===== src/rtl/sat_bin_pkg.sv =====
// Shared definitions for the bin scheduling controller: FSM state
// encoding and default sizing constants for a bin.
package sat_bin_pkg;

  localparam int DEF_NUM_CLAUSES      = 8;
  localparam int DEF_NUM_VARS         = 8;
  localparam int DEF_NUM_LVLS         = 8;
  localparam int DEF_WIDTH_BIN_ID     = 10;
  localparam int DEF_WIDTH_LVL        = 16;
  localparam int DEF_WIDTH_VAR_STATES = 19;
  localparam int DEF_WIDTH_LVL_STATES = 11;

  // Sequencer states, in the order a bin walks through them
  typedef enum logic [2:0] {
    ST_IDLE  = 3'd0,
    ST_LD_C  = 3'd1,
    ST_LD_S  = 3'd2,
    ST_START = 3'd3,
    ST_RUN   = 3'd4,
    ST_UP_C  = 3'd5,
    ST_UP_S  = 3'd6,
    ST_DONE  = 3'd7
  } bsc_state_t;

endpackage


===== src/rtl/onehot_dec.sv =====
// Index to one-hot row decoder. With en low every output bit is 0, so a
// single instance can serve both the clause load and clause read-back
// row selects without ever asserting more than one row.
module onehot_dec #(
  parameter int N = 8,
  parameter int W = (N > 1) ? $clog2(N) : 1
) (
  input  logic         en,
  input  logic [W-1:0] idx,
  output logic [N-1:0] onehot
);

  for (genvar gi = 0; gi < N; gi++) begin : g_bit
    assign onehot[gi] = en && (idx == W'(gi));
  end

endmodule


===== src/rtl/bin_sched_ctrl.sv =====
// Bin sequencer around the SAT engine: loads a bin's clauses and states
// from bin memory into the engine, starts it, waits for completion, then
// writes the clauses and states back and reports the verdict.
module bin_sched_ctrl
  import sat_bin_pkg::*;
#(
  parameter int NUM_CLAUSES      = DEF_NUM_CLAUSES,
  parameter int NUM_VARS         = DEF_NUM_VARS,
  parameter int NUM_LVLS         = DEF_NUM_LVLS,
  parameter int WIDTH_BIN_ID     = DEF_WIDTH_BIN_ID,
  parameter int WIDTH_LVL        = DEF_WIDTH_LVL,
  parameter int WIDTH_VAR_STATES = DEF_WIDTH_VAR_STATES,
  parameter int WIDTH_LVL_STATES = DEF_WIDTH_LVL_STATES,
  parameter int WIDTH_CIDX       = $clog2(NUM_CLAUSES)
) (
  input  logic                                 clk,
  input  logic                                 rst,
  input  logic                                 start_i,
  input  logic [WIDTH_BIN_ID-1:0]              bin_id_i,
  input  logic [WIDTH_LVL-1:0]                 load_lvl_i,
  input  logic [WIDTH_LVL-1:0]                 base_lvl_i,
  output logic                                 busy_o,
  output logic                                 done_o,
  output logic                                 sat_o,
  output logic                                 unsat_o,
  output logic [WIDTH_LVL-1:0]                 bkt_lvl_o,
  output logic [WIDTH_BIN_ID-1:0]              mem_bin_o,
  output logic                                 cmem_rd_o,
  output logic                                 cmem_wr_o,
  output logic [WIDTH_CIDX-1:0]                cmem_idx_o,
  output logic [2*NUM_VARS-1:0]                cmem_wdata_o,
  input  logic [2*NUM_VARS-1:0]                cmem_rdata_i,
  output logic                                 smem_rd_o,
  output logic                                 smem_wr_o,
  output logic [WIDTH_VAR_STATES*NUM_VARS-1:0] smem_vs_wdata_o,
  input  logic [WIDTH_VAR_STATES*NUM_VARS-1:0] smem_vs_rdata_i,
  output logic [WIDTH_LVL_STATES*NUM_LVLS-1:0] smem_ls_wdata_o,
  input  logic [WIDTH_LVL_STATES*NUM_LVLS-1:0] smem_ls_rdata_i,
  output logic                                 eng_start_o,
  input  logic                                 eng_done_i,
  input  logic                                 eng_sat_i,
  input  logic                                 eng_unsat_i,
  input  logic [WIDTH_LVL-1:0]                 eng_bkt_lvl_i,
  output logic [WIDTH_LVL-1:0]                 eng_load_lvl_o,
  output logic [NUM_CLAUSES-1:0]               eng_rd_carray_o,
  input  logic [2*NUM_VARS-1:0]                eng_clause_i,
  output logic [NUM_CLAUSES-1:0]               eng_wr_carray_o,
  output logic [2*NUM_VARS-1:0]                eng_clause_o,
  output logic [NUM_VARS-1:0]                  eng_wr_vs_o,
  output logic [WIDTH_VAR_STATES*NUM_VARS-1:0] eng_vs_o,
  input  logic [WIDTH_VAR_STATES*NUM_VARS-1:0] eng_vs_i,
  output logic [NUM_LVLS-1:0]                  eng_wr_ls_o,
  output logic [WIDTH_LVL_STATES*NUM_LVLS-1:0] eng_ls_o,
  input  logic [WIDTH_LVL_STATES*NUM_LVLS-1:0] eng_ls_i,
  output logic                                 eng_base_lvl_en_o,
  output logic [WIDTH_LVL-1:0]                 eng_base_lvl_o
);

  // k must reach NUM_CLAUSES in LD_C (one extra cycle for the read latency)
  localparam int KW = $clog2(NUM_CLAUSES + 1);

  bsc_state_t              state_reg, state_next;
  logic [KW-1:0]           k_reg, k_next;
  logic [WIDTH_BIN_ID-1:0] bin_reg;
  logic [WIDTH_LVL-1:0]    load_lvl_reg;
  logic [WIDTH_LVL-1:0]    base_lvl_reg;
  logic [WIDTH_LVL-1:0]    bkt_lvl_reg;
  logic                    sat_reg;
  logic                    unsat_reg;

  logic                    accept;
  logic                    latch_verdict;
  logic                    ld_c_wr;
  logic                    ld_s_wr;
  logic                    up_c_rd;
  logic                    sel_en;
  logic [WIDTH_CIDX-1:0]   sel_idx;
  logic [NUM_CLAUSES-1:0]  sel_onehot;

  // Shared row decoder: LD_C drives it with k-1 (data arrives one cycle
  // after the read), UP_C with k; the two states are mutually exclusive.
  onehot_dec #(
    .N (NUM_CLAUSES),
    .W (WIDTH_CIDX)
  ) u_row_dec (
    .en     (sel_en),
    .idx    (sel_idx),
    .onehot (sel_onehot)
  );

  // Next-state, counter and strobe generation
  always_comb begin
    state_next        = state_reg;
    k_next            = k_reg;
    accept            = 1'b0;
    latch_verdict     = 1'b0;
    ld_c_wr           = 1'b0;
    ld_s_wr           = 1'b0;
    up_c_rd           = 1'b0;
    sel_en            = 1'b0;
    sel_idx           = '0;
    done_o            = 1'b0;
    cmem_rd_o         = 1'b0;
    cmem_wr_o         = 1'b0;
    cmem_idx_o        = '0;
    smem_rd_o         = 1'b0;
    smem_wr_o         = 1'b0;
    eng_start_o       = 1'b0;
    case (state_reg)
      ST_IDLE: begin
        if (start_i) begin
          accept     = 1'b1;
          k_next     = '0;
          state_next = ST_LD_C;
        end
      end
      ST_LD_C: begin
        if (k_reg < KW'(NUM_CLAUSES)) begin
          cmem_rd_o  = 1'b1;
          cmem_idx_o = WIDTH_CIDX'(k_reg);
        end
        if (k_reg != '0) begin
          ld_c_wr = 1'b1;
          sel_en  = 1'b1;
          sel_idx = WIDTH_CIDX'(k_reg - 1'b1);
        end
        if (k_reg == KW'(NUM_CLAUSES)) begin
          k_next     = '0;
          state_next = ST_LD_S;
        end else begin
          k_next = k_reg + 1'b1;
        end
      end
      ST_LD_S: begin
        if (k_reg == '0) begin
          smem_rd_o = 1'b1;
          k_next    = KW'(1);
        end else begin
          ld_s_wr    = 1'b1;
          k_next     = '0;
          state_next = ST_START;
        end
      end
      ST_START: begin
        eng_start_o = 1'b1;
        state_next  = ST_RUN;
      end
      ST_RUN: begin
        // done is only honoured here, so a stray early pulse is dropped
        if (eng_done_i) begin
          latch_verdict = 1'b1;
          k_next        = '0;
          state_next    = ST_UP_C;
        end
      end
      ST_UP_C: begin
        up_c_rd    = 1'b1;
        sel_en     = 1'b1;
        sel_idx    = WIDTH_CIDX'(k_reg);
        cmem_wr_o  = 1'b1;
        cmem_idx_o = WIDTH_CIDX'(k_reg);
        if (k_reg == KW'(NUM_CLAUSES - 1)) begin
          k_next     = '0;
          state_next = ST_UP_S;
        end else begin
          k_next = k_reg + 1'b1;
        end
      end
      ST_UP_S: begin
        smem_wr_o  = 1'b1;
        state_next = ST_DONE;
      end
      ST_DONE: begin
        done_o     = 1'b1;
        state_next = ST_IDLE;
      end
      default: begin
        state_next = ST_IDLE;
        k_next     = '0;
      end
    endcase
  end

  // Data paths are kept out of the FSM block so the engine's combinational
  // clause read-back never feeds the logic that selects the row.
  assign eng_wr_carray_o   = ld_c_wr ? sel_onehot : '0;
  assign eng_rd_carray_o   = up_c_rd ? sel_onehot : '0;
  assign eng_clause_o      = ld_c_wr ? cmem_rdata_i : '0;
  assign cmem_wdata_o      = up_c_rd ? eng_clause_i : '0;
  assign eng_wr_vs_o       = ld_s_wr ? '1 : '0;
  assign eng_wr_ls_o       = ld_s_wr ? '1 : '0;
  assign eng_vs_o          = ld_s_wr ? smem_vs_rdata_i : '0;
  assign eng_ls_o          = ld_s_wr ? smem_ls_rdata_i : '0;
  assign eng_base_lvl_en_o = ld_s_wr;
  assign eng_base_lvl_o    = ld_s_wr ? base_lvl_reg : '0;
  assign smem_vs_wdata_o   = smem_wr_o ? eng_vs_i : '0;
  assign smem_ls_wdata_o   = smem_wr_o ? eng_ls_i : '0;

  assign busy_o         = (state_reg != ST_IDLE);
  assign eng_load_lvl_o = busy_o ? load_lvl_reg : '0;
  assign mem_bin_o      = bin_reg;
  assign sat_o          = sat_reg;
  assign unsat_o        = unsat_reg;
  assign bkt_lvl_o      = bkt_lvl_reg;

  // State, counter, captured request and latched verdict registers
  always_ff @(posedge clk) begin
    if (!rst) begin
      state_reg    <= ST_IDLE;
      k_reg        <= '0;
      bin_reg      <= '0;
      load_lvl_reg <= '0;
      base_lvl_reg <= '0;
      sat_reg      <= 1'b0;
      unsat_reg    <= 1'b0;
      bkt_lvl_reg  <= '0;
    end else begin
      state_reg <= state_next;
      k_reg     <= k_next;
      if (accept) begin
        bin_reg      <= bin_id_i;
        load_lvl_reg <= load_lvl_i;
        base_lvl_reg <= base_lvl_i;
        sat_reg      <= 1'b0;
        unsat_reg    <= 1'b0;
        bkt_lvl_reg  <= '0;
      end
      if (latch_verdict) begin
        sat_reg     <= eng_sat_i;
        unsat_reg   <= eng_unsat_i;
        bkt_lvl_reg <= eng_bkt_lvl_i;
      end
    end
  end

endmodule


===== config.mk =====
export PLATFORM = asap7
export DESIGN_NAME = bin_sched_ctrl
export DESIGN_NICKNAME = d
export VERILOG_FILES = /design/src/rtl/sat_bin_pkg.sv /design/src/rtl/onehot_dec.sv /design/src/rtl/bin_sched_ctrl.sv
export SDC_FILE = /design/constraint.sdc
export NUM_CORES = 1
export LEC_CHECK = 0
export BUFFER_PORTS_ARGS = -buffer_cell BUFx2_ASAP7_75t_R
export CAP_MARGIN = 25
export CORE_AREA = 1.2 1.2 39 39.2
export CORNER = WC
export CTS_CLUSTER_DIAMETER = 25
export DETAILED_ROUTE_END_ITERATION = 10
export DIE_AREA = 0 0 40.2 40.4
export GPL_TIMING_DRIVEN = 0
export MAX_ROUTING_LAYER = M5
export SETUP_SLACK_MARGIN = 10.0
export SLEW_MARGIN = 15
export SYNTH_ARGS = -nofsm -noshare
export SYNTH_HDL_FRONTEND = slang
export SYNTH_SLANG_ARGS = --single-unit
export TNS_END_PERCENT = 100

===== constraint.sdc =====
# times in ps, capacitances in fF
create_clock -name clk -period 360 [get_ports clk]
set_clock_uncertainty 5 [all_clocks]
set_input_delay 36 -clock clk [delete_from_list [all_inputs] [get_ports clk]]
set_output_delay 36 -clock clk [all_outputs]
set_load 0.5 [all_outputs]

# After elaboration in Yosys (flattened, before gate mapping)
# Index checks and enable logic that the tools add are counted.
[word_totals] reg_bits=67 elab_cells=98
[classes] addsub=2 order_cmp=1 n_eq_ne=21 muxes=49 n_reduce_logical=17
[ops] cell="152-bit two-way mux" count=2
[ops] cell="88-bit two-way mux" count=2
[ops] cell="16-bit two-way mux" count=6
[ops] cell="3-bit == test, second input constant" count=8
[ops] cell="8-bit two-way mux" count=3
[ops] cell="3-bit case mux with 8 select lines" count=1
[ops] cell="3-bit two-way mux" count=7
[ops] cell="1-bit two-way mux" count=20
[ops] cell="4-bit case mux with 5 select lines" count=1
[ops] cell="4-bit two-way mux" count=4
[ops] cell="3-bit by 2-bit == test with 1-bit output, second input constant" count=4
[ops] cell="3-bit case mux with 2 select lines" count=2
[ops] cell="2-bit != test, second input constant" count=5
[ops] cell="1-bit logical AND" count=8
[ops] cell="3-bit by 1-bit == test with 1-bit output, second input constant" count=2
[ops] cell="3-bit logical NOT" count=2
[ops] cell="5-bit AND reduction" count=1
[ops] cell="5-bit nonzero test" count=1
[ops] cell="4-bit by 1-bit adder with 4-bit output, second input constant" count=1
[ops] cell="4-bit by 3-bit == test with 1-bit output, second input constant" count=1
[ops] cell="4-bit == test, second input constant" count=1
[ops] cell="4-bit logical NOT" count=1
[ops] cell="4-bit < comparator, second input constant" count=1
[ops] cell="4-bit nonzero test" count=1
[ops] cell="5 further kinds" count=5

# Logic depth before layout (Yosys ltp)
# Gate-level depths: netlist of run 1.
[logic_depth] word_depth=6 ltp_mapped=8

# By module
# Synthesis of run 1 repeated with hierarchy kept, for this count alone.
[unflattened] hier_cells=1031 area_unflattened_um2=118.025
[by_module_without_submodules] mod="bin_sched_ctrl" n_inst=1 cells_each=1019 area_each_um2=116.844 seq_area_each_um2=19.537
[by_module_without_submodules] mod="onehot_dec" n_inst=1 cells_each=12 area_each_um2=1.181 seq_area_each_um2=0.000

# Worst setup path before layout of run 1
# No wires, ideal clock.
[synth_timing] kind="register to output" from="reg k_reg[0]" to="out eng_ls_o[78]" arrival_time_ps=361.9 t_required_ps=319.0 setup_slack_ps=-42.9 path_stages_with_launch=9 path_cell_list="DFFHQNx1 BUFx4f AND4x1 OR4x1 BUFx6f INVx6 BUFx12f BUFx12f AND2x4"
[synth_between] elab_chain_cells=4
[synth_rtl] element="start, declared" line="bin_sched_ctrl.sv:63" rtl="logic [KW-1:0] k_reg, k_next;"
[synth_rtl] element="start signal, assigned" line="bin_sched_ctrl.sv:219" rtl="k_reg <= k_next;"
[synth_rtl] element="4-bit logical NOT" line="bin_sched_ctrl.sv:135" rtl="if (k_reg == '0) begin"
[synth_rtl] element="1-bit two-way mux" line="bin_sched_ctrl.sv:135"
[synth_rtl] element="1-bit two-way mux" line="bin_sched_ctrl.sv:109" rtl="case (state_reg)"
[synth_rtl] element="named net eng_base_lvl_en_o" line="bin_sched_ctrl.sv:55" rtl="output logic eng_base_lvl_en_o,"
[synth_rtl] element="88-bit two-way mux" line="bin_sched_ctrl.sv:193" rtl="assign eng_ls_o = ld_s_wr ? smem_ls_rdata_i : '0;"
[synth_rtl] element="end, declared" line="bin_sched_ctrl.sv:53" rtl="output logic [WIDTH_LVL_STATES*NUM_LVLS-1:0] eng_ls_o,"
# The timed path passes the listed nets, and every way through them passes these cells.

# Worst setup path after layout of run 1
[layout_timing] from="reg k_reg[3]" to="out eng_vs_o[62]"
[layout_between] elab_chain_cells=4
[layout_rtl] element="4-bit logical NOT" line="bin_sched_ctrl.sv:135"
[layout_rtl] element="1-bit two-way mux" line="bin_sched_ctrl.sv:135"
[layout_rtl] element="1-bit two-way mux" line="bin_sched_ctrl.sv:109"
[layout_rtl] element="152-bit two-way mux" line="bin_sched_ctrl.sv:192" rtl="assign eng_vs_o = ld_s_wr ? smem_vs_rdata_i : '0;"
[layout_rtl] element="end, declared" line="bin_sched_ctrl.sv:50" rtl="output logic [WIDTH_VAR_STATES*NUM_VARS-1:0] eng_vs_o,"
# Every way passes these cells.

==> metrics.txt, run 1 <==
status=finished with violations; failing checks=setup timing; Overall Power=561.1 uW; DRC viols=0; CP max-delay cell=DFFHQNx1; crit share post-route=1.515; worst skew pair latency=90 ps; Critical Path Source Type=flop; CP endpoint kind=output port; RSZ-0062 raised after global routing=yes; Post-Place Cell Area=215.1 um2; hold crit path type=primary input to flop; via/cell ratio=6.238; Seq/Total Area, Yosys=0.1678; CTS max path bufs=2; DP Wirelength=14930 um; Leak=5.465 uW; Mapped Cells=1014; CP most frequent cell=BUFx12f; crit-path cells=AND4x1, OR4x1, BUFx6f, INVx8, BUFx12f, BUFx12f, BUFx12f, AND2x4, BUFx6f; Crit Path Max Fanout=7; Initial Util=0.08163; final wirelength=15990 um; shortest period the worst path allows=545.4 ps; Yosys top cell area share=0.2614; GP Congestion=0.8053; vias in the first global route=15040; Final Hold Viols=0; Syn-to-layout area delta=100.6%; DR vias=16330; headroom to the max-slew limit=0.6560; commonest non-fill, non-tap cells in the layout=1154 x BUFx2, 336 x AND2x2, 201 x AND2x4, 115 x BUFx6f; crit path capture=eng_vs_o[62]; max-cap viol count=0; first-pass GRT wire length=18690 um; Die Wd=40.20 um; Post-Syn Area=116.5 um2; most common cell after layout, fill and taps aside=BUFx2; register bit total from synthesis=67; DRT Pass-1 Iters=4; setup ws final=-185.4 ps; DR WL/cell=6.107 um; clk root buf=BUFx8; CTS tree=built; Total Routing Usage GR=0.1457; clock slew at reported path FFs=35 ps; post-layout net count=2838; Num CTS Buffers=9; largest net degree at the start of global routing=14; grt ovf=0; H-tree depth=3; measured slew at the worst slew-check pin=110.1 ps; most area-consuming cells after synthesis=AND2x2 26%, AND2x4 24%, DFFHQNx1 17%, BUFx2 5.9%, BUFx12f 4.7%; TNS Setup=-97902 ps; clock sinks=67; remaining antenna violation count=0; VDD IR-drop max=0.001755 V; Core Util, Final=0.1637; Ant. Diodes=0; Syn Nets=1590; share of cells above drive strength 1=0.8915; slowest stage delay, CP=90 ps; CP startpoint=k_reg[3]; io pins=1191; Core Region=0.001427 mm2; final number of setup-violating endpoints=652; FP Rows=140; family with the most delay on the worst path=buffers and inverters; Final Cell Area=233.6 um2; Crit Reg-Reg Startpoint=state_reg[0]; WS Path Type=flop to output port; Post-Syn Area per Cell=0.1149 um2; Max Clk Rate=1834 MHz; FF-to-FF path depth=8; Die H=40.40 um; Final Max Slew Viols=0; worst r2r dst=base_lvl_reg[11]; top cell type by total area after synthesis=AND2x2; crit path DAT=504 ps; YS warnings=1; Port Buffers=1190; Die ar.=0.001624 mm2; power per cell area=2402 mW/mm2; worst path bufs/invs=6; Unique masters post-synth=28; reg2reg setup slack=-90 ps; critical path depth=9; WP data required=319 ps; initial DRC count=184
## worst min-delay path, stage by stage
cell and delay (ps):
BUFx2 24, AND2x2 29, OA21x2 34
## cell usage after synthesis
| library cell | count |
|---|---|
| AND2x2 | 348 |
| AND2x4 | 189 |
| BUFx2 | 94 |
| DFFHQNx1 | 67 |
| OA211x2 | 43 |
| INVx1 | 41 |
| NOR2x1 | 39 |
| AND3x1 | 35 |
| NAND2x1 | 35 |
| BUFx3 | 30 |
| OA21x2 | 23 |
| BUFx12f | 21 |
| AO21x1 | 15 |
| AND4x1 | 6 |
| AND5x1 | 4 |
| BUFx4f | 4 |
| OR3x1 | 4 |
| OR4x1 | 3 |
| AO221x1 | 2 |
| NOR3x1 | 2 |
| OR2x2 | 2 |
| AO32x1 | 1 |
| AOI211x1 | 1 |
| AOI221x1 | 1 |
| BUFx6f | 1 |
| INVx3 | 1 |
| INVx6 | 1 |
| OAI21x1 | 1 |
## metrics by stage
stage,setup WS [ps],hold WS [ps],std cells
after floorplan,-37.31,71.45,1014
after global placement,-159.5,98.73,2555
after detailed placement,-159.9,99.21,2555
after CTS,-215.5,1.276,2611
after global routing,-216.9,0.4857,2618
final,-185.4,9.463,2618
## cell families after synthesis
group | after synthesis | share of synthesized area
AND/OR/NAND/NOR | 667 | 0.5990
buffers and inverters | 193 | 0.1510
AO/OA/AOI/OAI | 87 | 0.08225
flip-flops | 67 | 0.1678
## routing by layer
metal / share of wire / track usage / vias up / routed length, um
M6: 0 / - / 0 / 0
M4: 0.22 / 0.1259 / 759 / 3481
M7: 0 / - / - / 0
M2: 0.33 / 0.2040 / 8117 / 5217
M5: 0.13 / 0.08136 / 0 / 2099
M1: - / - / 5558 / -
M3: 0.32 / 0.1595 / 1896 / 5190
## worst min-delay path by stage
stage,startpoint,to,slack [ps],depth (start not counted)
after floorplan,start_i,k_reg[0],71,3
after global placement,eng_bkt_lvl_i[5],bkt_lvl_o[5],99,3
after detailed placement,eng_bkt_lvl_i[8],bkt_lvl_o[8],99,3
after CTS,eng_unsat_i,unsat_o,1,3
after global routing,base_lvl_i[12],base_lvl_reg[12],0.5,3
final,eng_unsat_i,unsat_o,9,3
## final cells by class
class                   count  area (um2)
clock inverters             4      0.3791
flip-flops and latches     67       19.54
plain buffers             146       17.54
multi-input cells         754       80.67
inverters                  43       2.056
fillers                  5882        1193
repair buffers           1241       101.2
clock buffers              12       2.012
well taps                 351       10.24
## where the power goes
group / internal (uW) / leakage [uW] / switching, uW / total (uW)
logic: 106 / 5.24 / 70.2 / 182
clock network: 88.6 / 0.0441 / 97.7 / 186
registers: 186 / 0.182 / 6.98 / 193
## timing repair
action / 4_1_cts / 5_1_grt
setup buffers: 16 / 9
gates cloned: 7 / 2
pin swaps: 63 / 23
hold buffers: 17 / 0
resized for setup: 264 / 135
endpoints found under the hold margin: 17 / 0
setup endpoints to repair: 652 / 653
(Power assumes the default switching activity.)
==> inputs of run 2 (changes only) <==
CTS_BUF_LIST = BUFx2_ASAP7_75t_R BUFx4_ASAP7_75t_R BUFx8_ASAP7_75t_R   (was not set)
==> run 2 against run 1 <==
Effect of this change:
- register-to-register slack is essentially flat
- global-route usage is essentially flat
- the run still ends with setup timing unresolved
- die area unchanged
- clock power about the same
- non-clock buffer count unchanged
- utilization is essentially flat
==> metrics.txt, run 2 (synthesized netlist as in run 1, its figures left out) <==
headroom to the max-slew limit=0.6577 (+0.001711); largest net degree at the start of global routing=14 (unchanged); worst path bufs/invs=6 (unchanged); DRC viols=0 (unchanged); Max Clk Rate=1834 MHz (about the same); Initial Util=0.08163 (unchanged); CTS tree=built; area of the multi-input gates=80.67 um2 (unchanged); Switch Pwr=173.9 uW (-0.56%); Final Max Slew Viols=0 (unchanged); CP max-delay cell=DFFHQNx1; clock sinks=67 (unchanged); register share of total power=0.346 (+0.002); H-tree depth=3 (unchanged); initial DRC count=214 (+16%); CP startpoint=k_reg[3]; final number of setup-violating endpoints=652 (unchanged); Int Power=379.0 uW (-0.48%); Critical Path Source Type=flop; WS Path Type=flop to output port; clk root buf=BUFx8; grt ovf=0 (unchanged); most common cell after layout, fill and taps aside=BUFx2; measured slew at the worst slew-check pin=109.5 ps (-0.5473 ps); Layout Cells excl Fill=2618 (unchanged); first-pass GRT wire length=18690 um (unchanged); FF-to-FF path depth=8 (unchanged); final wirelength=15990 um (about the same); DRT Pass-1 Iters=4 (unchanged); clock group share of total power=0.329 (-0.003); share of cells above drive strength 1=0.8915 (unchanged); Crit Reg-Reg Startpoint=state_reg[0]; shortest period the worst path allows=545.1 ps (-0.2590 ps); VDD IR-drop max=0.001810 V (+3.1%); reg2reg setup slack=-89 ps (about the same); Sw Ratio=0.3114 (about the same); DP Wirelength=14930 um (unchanged); Core Region=0.001427 mm2 (unchanged); Gate power share=0.325 (about the same); CTS max path bufs=2 (unchanged); Ant. Diodes=0 (unchanged); Overall Power=558.3 uW (-0.50%); Syn-to-layout area delta=100.6% (about the same); via/cell ratio=6.247 (+0.15%); Die H=40.40 um (unchanged); worst slack, placed=-159.9 ps (unchanged); worst skew pair latency=90 ps (about the same); RSZ-0062 raised after global routing=yes; Total Routing Usage GR=0.1457 (about the same); # fillers=5886 (+0.068%); TNS Setup=-97733 ps (+169.0 ps); post-layout net count=2838 (unchanged); GP Congestion=0.8053 (unchanged); Storage cell area=19.54 um2 (unchanged); remaining antenna violation count=0 (unchanged); worst r2r dst=base_lvl_reg[11]; Leak=5.465 uW (about the same); family with the most delay on the worst path=buffers and inverters; Crit Path Max Fanout=7 (unchanged); setup ws final=-185.1 ps (+0.2590 ps); CP most frequent cell=BUFx12f; commonest non-fill, non-tap cells in the layout=1154 x BUFx2, 336 x AND2x2, 201 x AND2x4, 115 x BUFx6f; crit-path cells=AND4x1, OR4x1, BUFx6f, INVx8, BUFx12f, BUFx12f, BUFx12f, AND2x4, BUFx6f; slowest stage delay, CP=89 ps (about the same); max-cap viol count=0 (unchanged); Final Hold Viols=0 (unchanged); Num CTS Buffers=9 (unchanged); critical path depth=9 (unchanged); Port Buffers=1190 (unchanged); DR WL/cell=6.108 um (about the same); failing checks=setup timing; FP Rows=140 (unchanged); Die Wd=40.20 um (unchanged); status=finished with violations; placed cells=2555 (unchanged); CP endpoint kind=output port; Die ar.=0.001624 mm2 (unchanged); power per cell area=2390 mW/mm2 (-0.49%); DR vias=16360 (+0.15%); Core Util, Final=0.1637 (about the same); crit path capture=eng_vs_o[62]; hold crit path type=primary input to flop; io pins=1191 (unchanged); WP data required=319 ps (about the same); crit path DAT=504 ps (about the same); clock slew at reported path FFs=34 ps (about the same); crit share post-route=1.514 (about the same); vias in the first global route=15030 (-0.040%)
==> run 2: cell count changes in the layout (fill, tap and decap cells not counted) <==
| cell | previous run | this run |
|---|---|---|
| BUFx10 | 1 | 0 |
| BUFx4f | 12 | 10 |
| BUFx8 | 9 | 11 |
| INVx2 | 1 | 2 |
==> run 2: stage by stage <==
step                      cell area [um2]  hold slack, ps
after global routing                233.6          0.6204
after detailed placement            215.1           99.21
after floorplan                     118.1           71.45
after CTS                           228.4           1.435
final                               233.6           9.267
after global placement              215.1           98.73
==> run 2: worst min path at each step <==
| stage | slack (ps) | endpoint | depth (start not counted) | start |
|---|---|---|---|---|
| 2_1_floorplan | 71 | k_reg[0] | 3 | start_i |
| 3_3_place_gp | 99 | bkt_lvl_o[5] | 3 | eng_bkt_lvl_i[5] |
| 3_5_place_dp | 99 | bkt_lvl_o[8] | 3 | eng_bkt_lvl_i[8] |
| 4_1_cts | 1 | unsat_o | 3 | eng_unsat_i |
| 5_1_grt | 0.6 | base_lvl_reg[12] | 3 | base_lvl_i[12] |
| 6_report | 9 | unsat_o | 3 | eng_unsat_i |
==> run 2: final cells by class <==
| class | instances | area share |
|---|---|---|
| Timing Repair Buffer | 1241 | 0.4332 |
| Multi-Input combinational cell | 754 | 0.3453 |
| Sequential cell | 67 | 0.08363 |
| Buffer | 146 | 0.07508 |
| Tap cell | 351 | 0.04381 |
| Inverter | 43 | 0.008800 |
| Clock buffer | 11 | 0.008239 |
| Clock inverter | 5 | 0.001872 |
==> run 2: worst register-to-register path, stage delays in order (launching register included) <==
cell and delay [ps]:
DFFHQNx1 94, BUFx3 41, BUFx2 32, AND3x4 46, NAND2x2 19, BUFx6f 40
BUFx3 65, OA211x2 63, BUFx2 27
==> run 2: power by group through the flow <==
| stage | clock network (uW) | registers, uW | logic (uW) |
|---|---|---|---|
| 6_report | 184 | 193 | 182 |
| 5_1_grt | 200 | 193 | 190 |
| 4_1_cts | 193 | 193 | 179 |
| 3_5_place_dp | 0 | 199 | 174 |
| 3_3_place_gp | 0 | 199 | 173 |
| 2_1_floorplan | 0 | 198 | 59.3 |
==> run 2: timing repair <==
action / 4_1_cts / 5_1_grt
cloned: 7 / 2
setup endpoints to repair: 652 / 653
pin swaps: 63 / 23
gates resized for setup: 264 / 135
setup buffers: 16 / 9
endpoints found under the hold margin: 17 / 0
hold buffers: 17 / 0
==> run 2: layer usage <==
metal  vias to the layer above  routed length (um)  GRT usage
M1                        5558                   -          -
M2                        8156                5219     0.2040
M3                        1880                5193     0.1595
M4                         761                3479     0.1259
M5                           0                2098    0.08129
M6                           0                   0          -
M7                           -                   0          -
==> inputs of run 3 (changes only) <==
BUFFER_PORTS_ARGS = not set   (was -buffer_cell BUFx2_ASAP7_75t_R)
CORE_AREA = 1.2 1.2 39.4 39.6   (was 1.2 1.2 39 39.2)
DIE_AREA = 0 0 40.6 40.8   (was 0 0 40.2 40.4)
DONT_BUFFER_PORTS = 1   (was not set)
==> run 3 against run 2 <==
Effect of this change:
- the run still ends with setup timing unresolved
- design area down 29%
- sequential cell count unchanged
- die area up 2.0%
- register-to-register slack better by 19 ps
- non-clock buffer count down 1097
- worst setup slack better by 15 ps
- cell count down 42%
- clock power down 11%
- critical path depth down 1
- global-route usage down 0.45 points
- critical path type unchanged
- highest routed layer unchanged
==> metrics.txt, run 3 (synthesized netlist as in run 1, its figures left out) <==
critical path depth=8 (-1); DRC viols=0 (unchanged); VDD IR-drop max=0.002509 V (+39%); CP max-delay cell=DFFHQNx1; CTS tree=built; worst hold margin=10.98 ps (+1.709 ps); Hold Crit Start=rst; RSZ-0062 raised after global routing=yes; area of the multi-input gates=92.10 um2 (+14%); DRT Pass-1 Iters=4 (unchanged); CP endpoint kind=output port; clock sinks=67 (unchanged); Num CTS Buffers=9 (unchanged); family with the most delay on the worst path=buffers and inverters; Die Wd=40.60 um (+1.0%); FF-to-FF path depth=8 (unchanged); io pins=1191 (unchanged); shortest period the worst path allows=530.3 ps (-14.85 ps); Final Max Slew Viols=0 (unchanged); Most Used Layer, Global Route=M4; GP Congestion=0.9198 (+14%); vias in the first global route=10230 (-32%); initial DRC count=160 (-25%); FP Rows=141 (+0.71%); end of the worst hold path=k_reg[1]; Crit Path Max Fanout=7 (unchanged); post-layout net count=1742 (-39%); failing checks=setup timing; crit path DAT=489 ps (-15 ps); via/cell ratio=7.884 (+26%); share of cells above drive strength 1=0.7906 (-0.1009); clk root buf=BUFx8; Leak=4.140 uW (-24%); Storage cell area=19.54 um2 (unchanged); crit-path cells=BUFx6f, AND4x1, OR4x1, BUFx6f, INVx8, BUFx12f, BUFx12f, AND2x4; grt ovf=0 (unchanged); WS Path Type=flop to output port; worst path bufs/invs=5 (-1); M4 usage=0.1595 (+0.03360); commonest non-fill, non-tap cells in the layout=396 x AND2x4, 153 x BUFx2, 141 x AND2x2, 80 x BUFx12f, 67 x DFFHQNx1; Core Util, Final=0.1141 (-0.04967); worst slack, placed=-118.2 ps (+41.74 ps); headroom to the max-slew limit=0.6558 (-0.001978); Initial Util=0.08024 (-0.001383); CTS max path bufs=2 (unchanged); Worst Hold Depth=2 (-1); # fillers=5224 (-11%); DP Wirelength=14430 um (-3.4%); Syn-to-layout area delta=42.14%; worst r2r dst=base_lvl_reg[7]; final number of setup-violating endpoints=653 (+0.15%); Max Clk Rate=1886 MHz (+2.8%); Ant. Diodes=0 (unchanged); final wirelength=15740 um (-1.6%); Total Routing Usage GR=0.1412 (-0.004491); first-pass GRT wire length=17800 um (-4.7%); DR vias=12010 (-27%); Die ar.=0.001656 mm2 (+2.0%); crit share post-route=1.473 (-0.04124); hold crit path type=primary input to flop; Port Buffers=0 (-100%); WP data required=319 ps (about the same); largest net degree at the start of global routing=13 (-1); Core Region=0.001451 mm2 (+1.7%); reg2reg setup slack=-70 ps (+19 ps); clock slew at reported path FFs=30 ps (-4 ps); grt M2 use=0.1534 (-0.05063); power per cell area=2690 mW/mm2 (+13%); remaining antenna violation count=0 (unchanged); Die H=40.80 um (+0.99%); max-cap viol count=0 (unchanged); most common cell after layout, fill and taps aside=AND2x4; measured slew at the worst slew-check pin=110.2 ps (+0.6328 ps); worst skew pair latency=91 ps (about the same); Critical Path Source Type=flop; DR WL/cell=10.33 um (+69%); slowest stage delay, CP=83 ps (-7 ps); Crit Reg-Reg Startpoint=state_reg[0]; H-tree depth=3 (unchanged); M3 global-route usage=0.1447 (-0.01477); setup ws final=-170.3 ps (+14.85 ps); status=finished with violations; Final Hold Viols=0 (unchanged)
==> run 3: per-stage QoR <==
step,instance area (um2),instances,TNS (ps),power [uW]
after floorplan,118.1,1014,-7316,257.4
after global placement,128.4,1367,-46940,271.9
after detailed placement,128.4,1367,-45472,272.0
after CTS,161.1,1513,-90903,450.3
after global routing,165.5,1523,-99449,462.2
final,165.5,1523,-84098,445.4
==> run 3: area by class of cell <==
class / instances / share of cell area
Multi-Input combinational cell: 754 / 0.5564
Buffer: 150 / 0.1342
Sequential cell: 67 / 0.1180
Timing Repair Buffer: 140 / 0.1033
Tap cell: 353 / 0.06218
Inverter: 43 / 0.01242
Clock buffer: 9 / 0.009512
Clock inverter: 6 / 0.003083
Timing Repair inverter: 1 / 0.0008807
==> run 3: worst max-delay path by stage <==
stage | from | to | slack [ps]
2_1_floorplan | k_reg[0] | eng_wr_ls_o[0] | -37
3_3_place_gp | k_reg[3] | eng_base_lvl_o[6] | -120
3_5_place_dp | k_reg[3] | eng_base_lvl_o[6] | -118
4_1_cts | k_reg[0] | eng_vs_o[74] | -186
5_1_grt | k_reg[0] | eng_vs_o[74] | -201
6_report | k_reg[0] | eng_vs_o[70] | -170
==> run 3: timing repair <==
| item | CTS | global route |
|---|---|---|
| hold buffers | 79 | 1 |
| setup buffers | 19 | 8 |
| pin swaps | 22 | 15 |
| gates cloned | 33 | 3 |
| gates resized for setup | 372 | 67 |
| hold endpoints to repair | 63 | 1 |
| endpoints found under the setup margin | 652 | 653 |
==> run 3: report_power, final <==
group / internal, uW / switching, uW
registers: 186 / 7.26
logic: 44.4 / 40.2
clock network: 73.0 / 90.6
==> run 3: routing by layer <==
layer	vias to the layer above	wire length [um]
M4	798	4240
M7	-	0
M6	0	0
M3	2026	4841
M2	5819	4047
M1	3365	-
M5	0	2608
